===== config.mk =====
export PLATFORM = ihp-sg13g2
export DESIGN_NAME = mem_arbiter_flat
export DESIGN_NICKNAME = d
export VERILOG_FILES = /design/src/rtl/mem_arbiter_if.sv /design/src/rtl/mem_arbiter.sv /design/src/flat_wrapper.sv
export SDC_FILE = /design/constraint.sdc
export NUM_CORES = 1
export LEC_CHECK = 0
export BUFFER_PORTS_ARGS = -buffer_cell sg13g2_buf_4
export CORE_MARGIN = 24
export CORE_UTILIZATION = 26
export CTS_CLUSTER_DIAMETER = 100
export CTS_CLUSTER_SIZE = 7
export DETAILED_ROUTE_END_ITERATION = 10
export HOLD_SLACK_MARGIN = 0.06
export MAX_ROUTING_LAYER = Metal4
export PLACE_DENSITY = 0.9
export SYNTH_ARGS = -nofsm -noshare
export SYNTH_HDL_FRONTEND = slang
export SYNTH_SLANG_ARGS = --single-unit

===== constraint.sdc =====
create_clock -name clk -period 0.81 [get_ports clk]
set_input_delay 0.081 -clock clk [delete_from_list [all_inputs] [get_ports clk]]
set_output_delay 0.081 -clock clk [all_outputs]
set_load 0.01 [all_outputs]

===== src/rtl/mem_arbiter_if.sv =====
// Bus bundle between the core's fetch/load-store ports, the arbiter and the
// memory macro. The arbiter takes the slave view; the core/memory side
// (or a testbench standing in for both) takes the master view.
interface mem_arbiter_if #(
  parameter int XLEN = 32
);
  // Instruction-fetch port
  logic            if_req;
  logic [XLEN-1:0] if_addr;
  logic            if_gnt;
  logic            if_rvalid;
  logic [XLEN-1:0] if_rdata;

  // Load/store port
  logic            d_req;
  logic            d_we;
  logic [3:0]      d_be;
  logic [XLEN-1:0] d_addr;
  logic [XLEN-1:0] d_wdata;
  logic            d_gnt;
  logic            d_rvalid;
  logic [XLEN-1:0] d_rdata;

  // Memory macro port
  logic            mem_req;
  logic            mem_we;
  logic [3:0]      mem_be;
  logic [XLEN-1:0] mem_addr;
  logic [XLEN-1:0] mem_wdata;
  logic [XLEN-1:0] mem_rdata;

  modport slave (
    input  if_req, if_addr,
    output if_gnt, if_rvalid, if_rdata,
    input  d_req, d_we, d_be, d_addr, d_wdata,
    output d_gnt, d_rvalid, d_rdata,
    output mem_req, mem_we, mem_be, mem_addr, mem_wdata,
    input  mem_rdata
  );

  modport master (
    output if_req, if_addr,
    input  if_gnt, if_rvalid, if_rdata,
    output d_req, d_we, d_be, d_addr, d_wdata,
    input  d_gnt, d_rvalid, d_rdata,
    input  mem_req, mem_we, mem_be, mem_addr, mem_wdata,
    output mem_rdata
  );
endinterface


===== src/rtl/mem_arbiter.sv =====
// mem_arbiter: shares one unified memory between instruction fetch and
// load/store. One grant per cycle, combinational in the request cycle;
// a latency-matched tag pipeline steers each response back to its issuer,
// and a data-streak counter bounds how long loads/stores can starve fetch.
module mem_arbiter #(
  parameter int XLEN        = 32,
  parameter int MEM_LAT     = 1,   // 1..7
  parameter int MAX_DSTREAK = 4    // 1..15
) (
  input  logic         clk,
  input  logic         reset,
  mem_arbiter_if.slave bus
);

  localparam logic [3:0] max_ds = 4'(MAX_DSTREAK);

  typedef enum logic {
    OWNER_FETCH = 1'b0,
    OWNER_DATA  = 1'b1
  } owner_e;

  typedef struct packed {
    logic   valid;
    owner_e owner;
  } tag_t;

  logic            if_gnt;
  logic            d_gnt;
  logic            mem_req;
  logic [3:0]      dstreak_q;
  logic [3:0]      dstreak_d;
  tag_t            tag_q [MEM_LAT];
  tag_t            tag_d;
  tag_t            tag_tail;

  logic            mem_we_d;
  logic [3:0]      mem_be_d;
  logic [XLEN-1:0] mem_addr_d;
  logic [XLEN-1:0] mem_wdata_d;

  // Pick at most one winner this cycle; data wins ties until its streak cap.
  always_comb begin
    // NOTE: every output of a combinational block gets a default first so no
    // path leaves it unassigned, which would infer a latch.
    if_gnt = 1'b0;
    d_gnt  = 1'b0;
    if (!reset) begin
      if (bus.d_req && (!bus.if_req || (dstreak_q < max_ds))) begin
        d_gnt = 1'b1;
      end else if (bus.if_req) begin
        if_gnt = 1'b1;
      end
    end
  end

  assign mem_req = if_gnt | d_gnt;

  // Count consecutive data grants taken while fetch was waiting.
  always_comb begin
    dstreak_d = 4'd0;
    if (d_gnt && bus.if_req) begin
      dstreak_d = (dstreak_q == max_ds) ? max_ds : dstreak_q + 4'd1;
    end
  end

  // Streak counter register.
  always_ff @(posedge clk) begin
    // NOTE: sequential state uses non-blocking assignments so every register
    // samples its pre-edge inputs regardless of statement order.
    if (reset) begin
      dstreak_q <= 4'd0;
    end else begin
      dstreak_q <= dstreak_d;
    end
  end

  // Steer the winning requester's payload onto the memory port.
  always_comb begin
    mem_we_d    = 1'b0;
    mem_be_d    = 4'b0000;
    mem_addr_d  = '0;
    mem_wdata_d = '0;
    if (if_gnt) begin
      mem_be_d   = 4'b1111;
      mem_addr_d = bus.if_addr;
    end else if (d_gnt) begin
      mem_we_d    = bus.d_we;
      mem_be_d    = bus.d_be;
      mem_addr_d  = bus.d_addr;
      mem_wdata_d = bus.d_wdata;
    end
  end

  assign tag_d = '{valid: mem_req, owner: d_gnt ? OWNER_DATA : OWNER_FETCH};

  // Tag pipeline: stage 0 records this cycle's grant, later stages shift so
  // the tail lines up with the memory read data.
  always_ff @(posedge clk) begin
    if (reset) begin
      // NOTE: this small tag array is reset because its valid bits directly
      // create rvalid; the bulk data path needs no reset since it is only
      // qualified by these valids.
      for (int i = 0; i < MEM_LAT; i++) begin
        tag_q[i] <= '{valid: 1'b0, owner: OWNER_FETCH};
      end
    end else begin
      tag_q[0] <= tag_d;
      for (int i = 1; i < MEM_LAT; i++) begin
        tag_q[i] <= tag_q[i-1];
      end
    end
  end

  assign tag_tail = tag_q[MEM_LAT-1];

  assign bus.if_gnt    = if_gnt;
  assign bus.d_gnt     = d_gnt;
  assign bus.mem_req   = mem_req;
  assign bus.mem_we    = mem_we_d;
  assign bus.mem_be    = mem_be_d;
  assign bus.mem_addr  = mem_addr_d;
  assign bus.mem_wdata = mem_wdata_d;

  assign bus.if_rvalid = tag_tail.valid && (tag_tail.owner == OWNER_FETCH);
  assign bus.d_rvalid  = tag_tail.valid && (tag_tail.owner == OWNER_DATA);
  assign bus.if_rdata  = bus.mem_rdata;
  assign bus.d_rdata   = bus.mem_rdata;

endmodule


===== src/flat_wrapper.sv =====
// flat-port wrapper written by rule: the top's interface ports become plain ports
module mem_arbiter_flat 
#(
  parameter int XLEN        = 32,
  parameter int MEM_LAT     = 1,          
  parameter int MAX_DSTREAK = 4            
)
  (clk, reset, bus_if_req, bus_if_addr, bus_if_gnt, bus_if_rvalid, bus_if_rdata, bus_d_req, bus_d_we, bus_d_be, bus_d_addr, bus_d_wdata, bus_d_gnt, bus_d_rvalid, bus_d_rdata, bus_mem_req, bus_mem_we, bus_mem_be, bus_mem_addr, bus_mem_wdata, bus_mem_rdata);
  mem_arbiter_if #(.XLEN(XLEN)) bus_i ();
  input  logic clk;
  input  logic reset;
  input wire logic [$bits(bus_i.if_req)-1:0] bus_if_req;
  input wire logic [$bits(bus_i.if_addr)-1:0] bus_if_addr;
  output wire logic [$bits(bus_i.if_gnt)-1:0] bus_if_gnt;
  output wire logic [$bits(bus_i.if_rvalid)-1:0] bus_if_rvalid;
  output wire logic [$bits(bus_i.if_rdata)-1:0] bus_if_rdata;
  input wire logic [$bits(bus_i.d_req)-1:0] bus_d_req;
  input wire logic [$bits(bus_i.d_we)-1:0] bus_d_we;
  input wire logic [$bits(bus_i.d_be)-1:0] bus_d_be;
  input wire logic [$bits(bus_i.d_addr)-1:0] bus_d_addr;
  input wire logic [$bits(bus_i.d_wdata)-1:0] bus_d_wdata;
  output wire logic [$bits(bus_i.d_gnt)-1:0] bus_d_gnt;
  output wire logic [$bits(bus_i.d_rvalid)-1:0] bus_d_rvalid;
  output wire logic [$bits(bus_i.d_rdata)-1:0] bus_d_rdata;
  output wire logic [$bits(bus_i.mem_req)-1:0] bus_mem_req;
  output wire logic [$bits(bus_i.mem_we)-1:0] bus_mem_we;
  output wire logic [$bits(bus_i.mem_be)-1:0] bus_mem_be;
  output wire logic [$bits(bus_i.mem_addr)-1:0] bus_mem_addr;
  output wire logic [$bits(bus_i.mem_wdata)-1:0] bus_mem_wdata;
  input wire logic [$bits(bus_i.mem_rdata)-1:0] bus_mem_rdata;
  assign bus_i.if_req = bus_if_req;
  assign bus_i.if_addr = bus_if_addr;
  assign bus_if_gnt = bus_i.if_gnt;
  assign bus_if_rvalid = bus_i.if_rvalid;
  assign bus_if_rdata = bus_i.if_rdata;
  assign bus_i.d_req = bus_d_req;
  assign bus_i.d_we = bus_d_we;
  assign bus_i.d_be = bus_d_be;
  assign bus_i.d_addr = bus_d_addr;
  assign bus_i.d_wdata = bus_d_wdata;
  assign bus_d_gnt = bus_i.d_gnt;
  assign bus_d_rvalid = bus_i.d_rvalid;
  assign bus_d_rdata = bus_i.d_rdata;
  assign bus_mem_req = bus_i.mem_req;
  assign bus_mem_we = bus_i.mem_we;
  assign bus_mem_be = bus_i.mem_be;
  assign bus_mem_addr = bus_i.mem_addr;
  assign bus_mem_wdata = bus_i.mem_wdata;
  assign bus_i.mem_rdata = bus_mem_rdata;
  mem_arbiter #(.XLEN(XLEN), .MEM_LAT(MEM_LAT), .MAX_DSTREAK(MAX_DSTREAK)) u_core (.clk(clk), .reset(reset), .bus(bus_i));
endmodule

# After elaboration in Yosys (flattened, before gate mapping)
# Memories as Yosys holds them, arrays and structs flattened.
# Index checks and enable logic that the tools add are counted.
[word_totals]
register_bits = 4
ram_bits = 2
wordCells = 38
mem_count = 1
[op_classes]
addsub = 1
order_cmp = 1
n_eq_ne = 1
mux = 20
bitwise = 3
reduce_logical = 9
[mem_list]
columns = ["memory", "depth", "width", "rd", "rd_ports_with_merged_regs", "write_ports", "line", "source"]
rows = [
  ["u_core.tag_q", 1, 2, 1, 0, 1, "mem_arbiter.sv:32", "tag_t tag_q [MEM_LAT];"],
]
[op_table]
columns = ["cell", "n"]
rows = [
  ["32-bit two-way mux", 4],
  ["1-bit two-way mux", 12],
  ["4-bit two-way mux", 2],
  ["4-bit by 1-bit adder with 4-bit output (second input constant)", 1],
  ["4-bit by 3-bit equality test with 1-bit output (second input constant)", 1],
  ["1-bit logical AND", 4],
  ["4-bit by 3-bit < comparator with 1-bit output (second input constant)", 1],
  ["2-bit OR reduction", 2],
  ["3-bit two-way mux", 1],
  ["3-bit OR reduction", 1],
  ["2-bit two-way mux", 1],
  ["1-bit inverter", 2],
  ["1-bit logical NOT", 1],
  ["1-bit logical OR", 1],
  ["1-bit OR", 1],
]

# Depth between registers and ports, before layout
# Gate-level depths: netlist (run 1).
[depth]
word_depth = 8
ltp_mapped = 6

# Worst setup path after synthesis (run 1)
# No wires, ideal clock.
[synth_path]
path_type = "reg-to-output"
start = "register u_core.dstreak_q[2]"
end = "output bus_mem_wdata[10]"
arrival_ns = 0.739
setup_slack_ns = -0.010
path_stages_with_launch = 7
path_buffers = 3
cell_sequence = "dfrbpq_1 -> o21ai_1 -> buf_2 -> and2_1 -> buf_8 -> buf_8 -> and2_1"
[synth_via]
elab_chain_len = 7
elab_cells_between_ends = 9
[synth_lines]
columns = ["element", "line", "source"]
rows = [
  ["start: declaration", "mem_arbiter.sv:30", "logic [3:0] dstreak_q;"],
  ["start signal: assignment", "mem_arbiter.sv:73", "dstreak_q <= dstreak_d;"],
  ["4-bit by 3-bit < comparator with 1-bit output *", "mem_arbiter.sv:48", "if (bus.d_req && (!bus.if_req || (dstreak_q < max_ds))) begin"],
  ["1-bit logical OR *", "mem_arbiter.sv:48", ""],
  ["1-bit logical AND *", "mem_arbiter.sv:48", ""],
  ["1-bit two-way mux", "mem_arbiter.sv:48", ""],
  ["1-bit two-way mux", "mem_arbiter.sv:47", "if (!reset) begin"],
  ["32-bit two-way mux", "mem_arbiter.sv:86", "end else if (d_gnt) begin"],
  ["32-bit two-way mux *", "mem_arbiter.sv:83", "if (if_gnt) begin"],
  ["end: declaration", "flat_wrapper.sv:29", "output wire logic [$bits(bus_i.mem_wdata)-1:0] bus_mem_wdata;"],
]
# Every way passes the cells marked *; elsewhere a longest branch is shown, timed or not.

# Worst setup path after layout (run 1)
[layout_path]
start = "register u_core.dstreak_q[3]"
end = "output bus_mem_be[3]"
[layout_via]
elab_chain_len = 7
elab_cells_between_ends = 9
[layout_lines]
columns = ["element", "line", "source"]
rows = [
  ["4-bit by 3-bit < comparator with 1-bit output *", "mem_arbiter.sv:48", ""],
  ["1-bit logical OR *", "mem_arbiter.sv:48", ""],
  ["1-bit logical AND *", "mem_arbiter.sv:48", ""],
  ["1-bit two-way mux", "mem_arbiter.sv:48", ""],
  ["1-bit two-way mux", "mem_arbiter.sv:47", ""],
  ["4-bit two-way mux", "mem_arbiter.sv:86", ""],
  ["4-bit two-way mux *", "mem_arbiter.sv:83", ""],
  ["end: declaration", "flat_wrapper.sv:27", "output wire logic [$bits(bus_i.mem_be)-1:0] bus_mem_be;"],
]
# Marks and branches as above.

==> results of run 1 <==
critical path, cell delays in order, from the launching register on:
cell,delay [ps]
dfrbpq_1,180
o21ai_1,100
buf_2,120
and2_2,140
buf_8,90
buf_16,70
a21o_1,120
buf_8,80
path summary, 6_finish.rpt:
kind	from	to	slack, ps
max reg2reg	u_core.dstreak_q[3]$_SDFF_PP0_	u_core.tag_q[0][0]$_SDFF_PP0_	40
min	reset	u_core.tag_q[0][1]$_SDFF_PP0_	140
max	u_core.dstreak_q[3]$_SDFF_PP0_	bus_mem_be[3]	-330
min reg2reg	u_core.dstreak_q[0]$_SDFF_PP0_	u_core.dstreak_q[0]$_SDFF_PP0_	280
cells in the mapped netlist (all sizes together):
cell / count
nor2: 6
tielo: 1
nand3: 1
a21o: 36
and3: 32
nor4: 1
buf: 80
and2: 36
a21oi: 1
o21ai: 1
dfrbpq: 6
tiehi: 1
xnor2: 1
nor2b: 2
nand2: 2
nand2b: 1
stage by stage:
stage | instance area [sq um] | std cells | setup WS, ps
after floorplan | 2330 | 213 | 0.0769
after global placement | 4670 | 352 | -145
after detailed placement | 4690 | 354 | -330
after CTS | 5130 | 364 | -308
after global routing | 5260 | 364 | -406
final | 5260 | 364 | -330
cell type report:
class                   instances  area, sq um
tie cells                       7         50.8
fillers                       429         3230
flip-flops and latches          6          294
multi-input cells             120         1340
clock buffers                   3         43.5
repair buffers                228         3530
flip-flops by register name (all words and copies together) (netlist names):
| name | count |
|---|---|
| u_core.dstreak_q | 4 |
| u_core.tag_q | 2 |
power by group:
part           total, mW  switching, mW  internal [mW]
logic              0.964          0.304          0.660
registers          0.412        0.00282          0.409
clock network      0.202         0.0675          0.135
total               1.58          0.375           1.20
cell families after synthesis:
kind of cell,share of synthesized area
DFF,0.128
other,0.00634
AOI/OAI and AO/OA,0.208
buffers and inverters,0.285
and+or+nand+nor,0.366
xor gates and xnor gates,0.00634
routing by layer:
metal | global-route usage | share of wire
Metal2 | 0.184 | 0.47
Metal3 | 0.137 | 0.50
Metal4 | 0.00980 | 0.029
Metal5 | - | 0
cell usage in the layout (no fill, tap or decap), drive strengths merged:
master / instances
buf: 231
a21o: 36
and2: 36
and3: 32
dfrbpq: 6
tiehi: 6
nor2: 6
nand2: 2
nor2b: 2
nand2b: 1
a21oi: 1
o21ai: 1
nor4: 1
nand3: 1
xnor2: 1
tielo: 1
timing repair:
action	in CTS	in global routing
hold endpoints to repair	0	0
setup buffers	7	0
pin swaps	32	14
endpoints found under the setup margin	71	72
resized for setup	45	12
==> metrics.md, run 1 <==
| Metric | Value |
|---|---|
| Result of the run | finished, violations left |
| Violated checks | setup timing |
| Total routing usage reported by global routing | 0.113 |
| Max-Slew Margin vs Limit | 0.957 |
| Hold Crit Depth | 3 |
| Clock network latency to the later pin of the worst-skew pair | 160 ps |
| Wire length of the first global-routing pass | 17.0 mm |
| Wire length after detailed routing | 12.7 mm |
| Count of pins on the block boundary | 275 |
| Worst slack on hold paths | 145 ps |
| Ratio of cells with drive above 1 in the final layout | 0.591 |
| Pins over their slew limit | 0 |
| Effective utilization at floorplan | 0.270 |
| Count of yosys warnings during synthesis | 1 |
| Critical path required time | 730 ps |
| Critical path type | flip-flop to output pin |
| Number of storage elements in the synthesis netlist | 6 |
| Metal2 WL | 5.98 mm |
| Via count of the first global-routing pass | 1,886 |
| Diode count | 0 |
| Measured slew at the worst slew-check pin | 108 ps |
| Clock tree skew after final layout | 1.04 ps |
| Vias/cell | 5.00 |
| VDD IR max | 2.32 mV |
| Post-route setup TNS | -20,230 ps |
| Startpoint class of the critical path | flip-flop |
| Final Net Count | 503 |
| Sequential element share of the synthesized area | 0.128 |
| Detailed placement HPWL | 11.1 mm |
| Routed via count | 1,819 |
| Core ar. | 8490 sq um |
| Utilization after layout | 0.619 |
| Horizontal die dimension | 142 um |
| Number of DRC markers after the initial detailed-route iteration | 146 |
| Hold Vio Cnt, Final | 0 |
| Tot Pwr | 1.58 mW |
| Count of different cell masters after synthesis | 18 |
| Number of max-capacitance violations reported | 0 |
| Count of unresolved DRC violations after routing | 0 |
| Setup repair after global routing missed its margin | yes |
| CTS HTree Levels | 1 |
| Nature of the critical path endpoint | output pin |
| Maximum clock path buffer count | 2 |
| Depth of the worst register-to-register path | 5 |
| Total congestion overflow after global routing | 0 |
| Portion of synthesized cell area occupied by the leading cell type | 0.203 |
| Final setup violating endpoints | 71 |
| Final ANT Viol Nets | 0 |
| Final WS setup | -330 ps |
| Number of placement rows | 24 |
| Leading post-synthesis cells by cell area | buf_1 20%, a21o_1 20%, and3_1 18% |
| Final clock period utilization by the worst path | 1.41 |
| Last weighted congestion value of the routability-driven placer | 0.784 |
| Arrival time at the worst endpoint | 1060 ps |
| Area growth from synthesis to final layout | 130% |
| Drt pass-1 iters | 4 |
| TritonCTS clock tree | done |
| Antenna violations before repair | 0 |
| WL per Instance | 34.8 um |
| DR WL Metal3 | 6.32 mm |
| N_taps | 0 |
| Pwr/cell area | 300 nW/um^2 |
| Shortest period the worst path allows | 1140 ps |
| Buffer cell driving the clock tree root | buf_4 |
| Detail Route Metal4 WL | 370 um |
| Post-synthesis area per instance | 11.0 sq um |
| Largest area contributor in the netlist | buf_1 |
| Max-fanout violation count | 0 |
| Largest fanout on the critical path | 8 |
| Die area | 20,100 sq um |
| Leakage Power | 279 nW |
| Pin count of the biggest net entering global routing | 9 |
| Clk sinks | 6 |
| Area of the mapped netlist | 2290 sq um |
| Fmax | 0.877 GHz |
| Type of the tightest min-delay check | primary input to flip-flop |
| Die Y | 142 um |
| Hold bufs inserted after CTS | 0 |
| Port buffer count | 178 |
| Gate count of the mapped netlist | 208 |
| Inserted Clock Buffers | 3 |
| Clock-pin slew on the worst setup and hold paths | 30 ps |
No activity file was read; power rests on OpenSTA's default activity.
==> inputs of run 2 (changes only) <==
--- a/config.mk
+++ b/config.mk
@@ -14,6 +14,7 @@
 export HOLD_SLACK_MARGIN = 0.06
 export MAX_ROUTING_LAYER = Metal4
 export PLACE_DENSITY = 0.9
+export SETUP_SLACK_MARGIN = 0.4
 export SYNTH_ARGS = -nofsm -noshare
 export SYNTH_HDL_FRONTEND = slang
 export SYNTH_SLANG_ARGS = --single-unit
==> metrics.md, run 2 (synthesis gave the netlist of run 1 again) <==
| Metric | Value |
|---|---|
| DP Worst Slack | -171 ps |
| CTS HTree Levels | 1 |
| Die area | 20,100 sq um |
| Pin count of the biggest net entering global routing | 9 |
| Hold bufs inserted after CTS | 0 |
| Type of the tightest min-delay check | primary input to flip-flop |
| Violated checks | setup timing |
| Fmax | 0.881 GHz |
| Most used cell along the critical path | buf_8 |
| Bufs and invs on worst path | 4 |
| Number of max-capacitance violations reported | 0 |
| Worst slack on hold paths | 159 ps |
| Measured slew at the worst slew-check pin | 159 ps |
| WL per Instance | 35.0 um |
| Drt pass-1 iters | 4 |
| Hold Vio Cnt, Final | 0 |
| Leakage Power | 270 nW |
| Critical path required time | 730 ps |
| Startpoint class of the critical path | flip-flop |
| Diode count | 0 |
| Die Y | 142 um |
| Effective utilization at floorplan | 0.270 |
| Arrival time at the worst endpoint | 1050 ps |
| Post-route setup TNS | -20,420 ps |
| Filler cell count | 378 |
| Wire length after detailed routing | 12.7 mm |
| Setup repair after global routing missed its margin | yes |
| Area growth from synthesis to final layout | 152% |
| Maximum clock path buffer count | 2 |
| TritonCTS clock tree | done |
| Inserted Clock Buffers | 3 |
| Max-Slew Margin vs Limit | 0.937 |
| Result of the run | finished, violations left |
| Utilization after layout | 0.680 |
| Tot Pwr | 1.72 mW |
| Final Instance Count excl. Fillers | 362 |
| Critical path, cell by cell | buf_1, nor2_2, a21oi_2, buf_8, buf_8, a21o_1, buf_8 |
| Total routing usage reported by global routing | 0.111 |
| Count of unresolved DRC violations after routing | 0 |
| Clock tree skew after final layout | 2.38 ps |
| Final ANT Viol Nets | 0 |
| Finished layout cell area | 5770 sq um |
| Cell count after placement | 345 |
| Total congestion overflow after global routing | 0 |
| Largest register by flop count | u_core.dstreak_q |
| Buffer cell driving the clock tree root | buf_4 |
| Flip-flop count of the largest register after layout | 4 |
| Leading registers by flop count | u_core.dstreak_q: 4 flops, u_core.tag_q: 2 flops |
| Shortest period the worst path allows | 1140 ps |
| Cell with the largest stage delay on the worst path | dfrbpq_2 |
| Clock-pin slew on the worst setup and hold paths | 30 ps |
| Number of placement rows | 24 |
| Count of pins on the block boundary | 275 |
| Wire length of the first global-routing pass | 16.7 mm |
| Clk sinks | 6 |
| Leading cell types in the layout, fill and taps excluded | 129 x buf_4, 76 x buf_8, 36 x a21o_1 |
| Port buffer count | 178 |
| Clock network latency to the later pin of the worst-skew pair | 160 ps |
| Crit path max-delay family | buffers and inverters |
| N_taps | 0 |
| Nature of the critical path endpoint | output pin |
| Number of DRC markers after the initial detailed-route iteration | 137 |
| Pins over their slew limit | 0 |
| VDD IR max | 2.96 mV |
| Last weighted congestion value of the routability-driven placer | 0.763 |
| Largest fanout on the critical path | 8 |
| Core ar. | 8490 sq um |
| Horizontal die dimension | 142 um |
| Leading cell type in the layout, fill and taps excluded | buf_4 |
| Detailed placement HPWL | 10.3 mm |
| Delay contributed by the slowest stage of the critical path | 180 ps |
| Placement Cell Area | 4700 sq um |
| Max-fanout violation count | 0 |
| Final Net Count | 501 |
| Critical path type | flip-flop to output pin |
| Routed via count | 1,812 |
| Via count of the first global-routing pass | 1,949 |
| Final clock period utilization by the worst path | 1.40 |
| Vias/cell | 5.01 |
| Pwr/cell area | 297 nW/um^2 |
| Final setup violating endpoints | 71 |
| Ratio of cells with drive above 1 in the final layout | 0.649 |
| Final WS setup | -326 ps |
| Antenna violations before repair | 0 |
run 2: area by class of cell:
cell class / count / area, sq um / area share
Multi-Input combinational cell: 120 / 1380 / 0.239
Sequential cell: 6 / 299 / 0.0519
Timing Repair Buffer: 226 / 4000 / 0.693
Tie cell: 7 / 50.8 / 0.00880
Clock buffer: 3 / 43.5 / 0.00754
run 2: timing repair:
| action | 4_1_cts | 5_1_grt |
|---|---|---|
| setup buffers | 13 | 1 |
| pin swaps | 49 | 11 |
| setup endpoints to repair | 78 | 79 |
| endpoints found under the hold margin | 0 | 0 |
| resized for setup | 87 | 26 |
run 2: routing by layer:
| layer | GRT usage | up-vias | wire [um] |
|---|---|---|---|
| Metal5 | - | - | 0 |
| Metal1 | - | 929 | - |
| Metal2 | 0.200 | 811 | 6560 |
| Metal3 | 0.123 | 72 | 5600 |
| Metal4 | 0.00770 | 0 | 491 |
run 2: worst paths after layout:
check / startpoint / end / slack (ps) / depth (start not counted)
max: u_core.dstreak_q[3]$_SDFF_PP0_ / bus_mem_addr[10] / -330 / 7
max reg2reg: u_core.dstreak_q[3]$_SDFF_PP0_ / u_core.dstreak_q[0]$_SDFF_PP0_ / 40 / 6
min: reset / u_core.tag_q[0][1]$_SDFF_PP0_ / 160 / 3
min reg2reg: u_core.dstreak_q[0]$_SDFF_PP0_ / u_core.dstreak_q[0]$_SDFF_PP0_ / 280 / 1
run 2: worst register-to-register path: stages (launching register included):
cell and delay [ps]:
dfrbpq_2 180, buf_1 90, nor2_2 80, buf_1 80, buf_1 60, nand3_1 80
nor2_1 60
run 2: report_power, final:
group          internal [mW]  switching, mW
Sequential             0.411        0.00314
Combinational          0.779          0.322
Clock                  0.135         0.0656
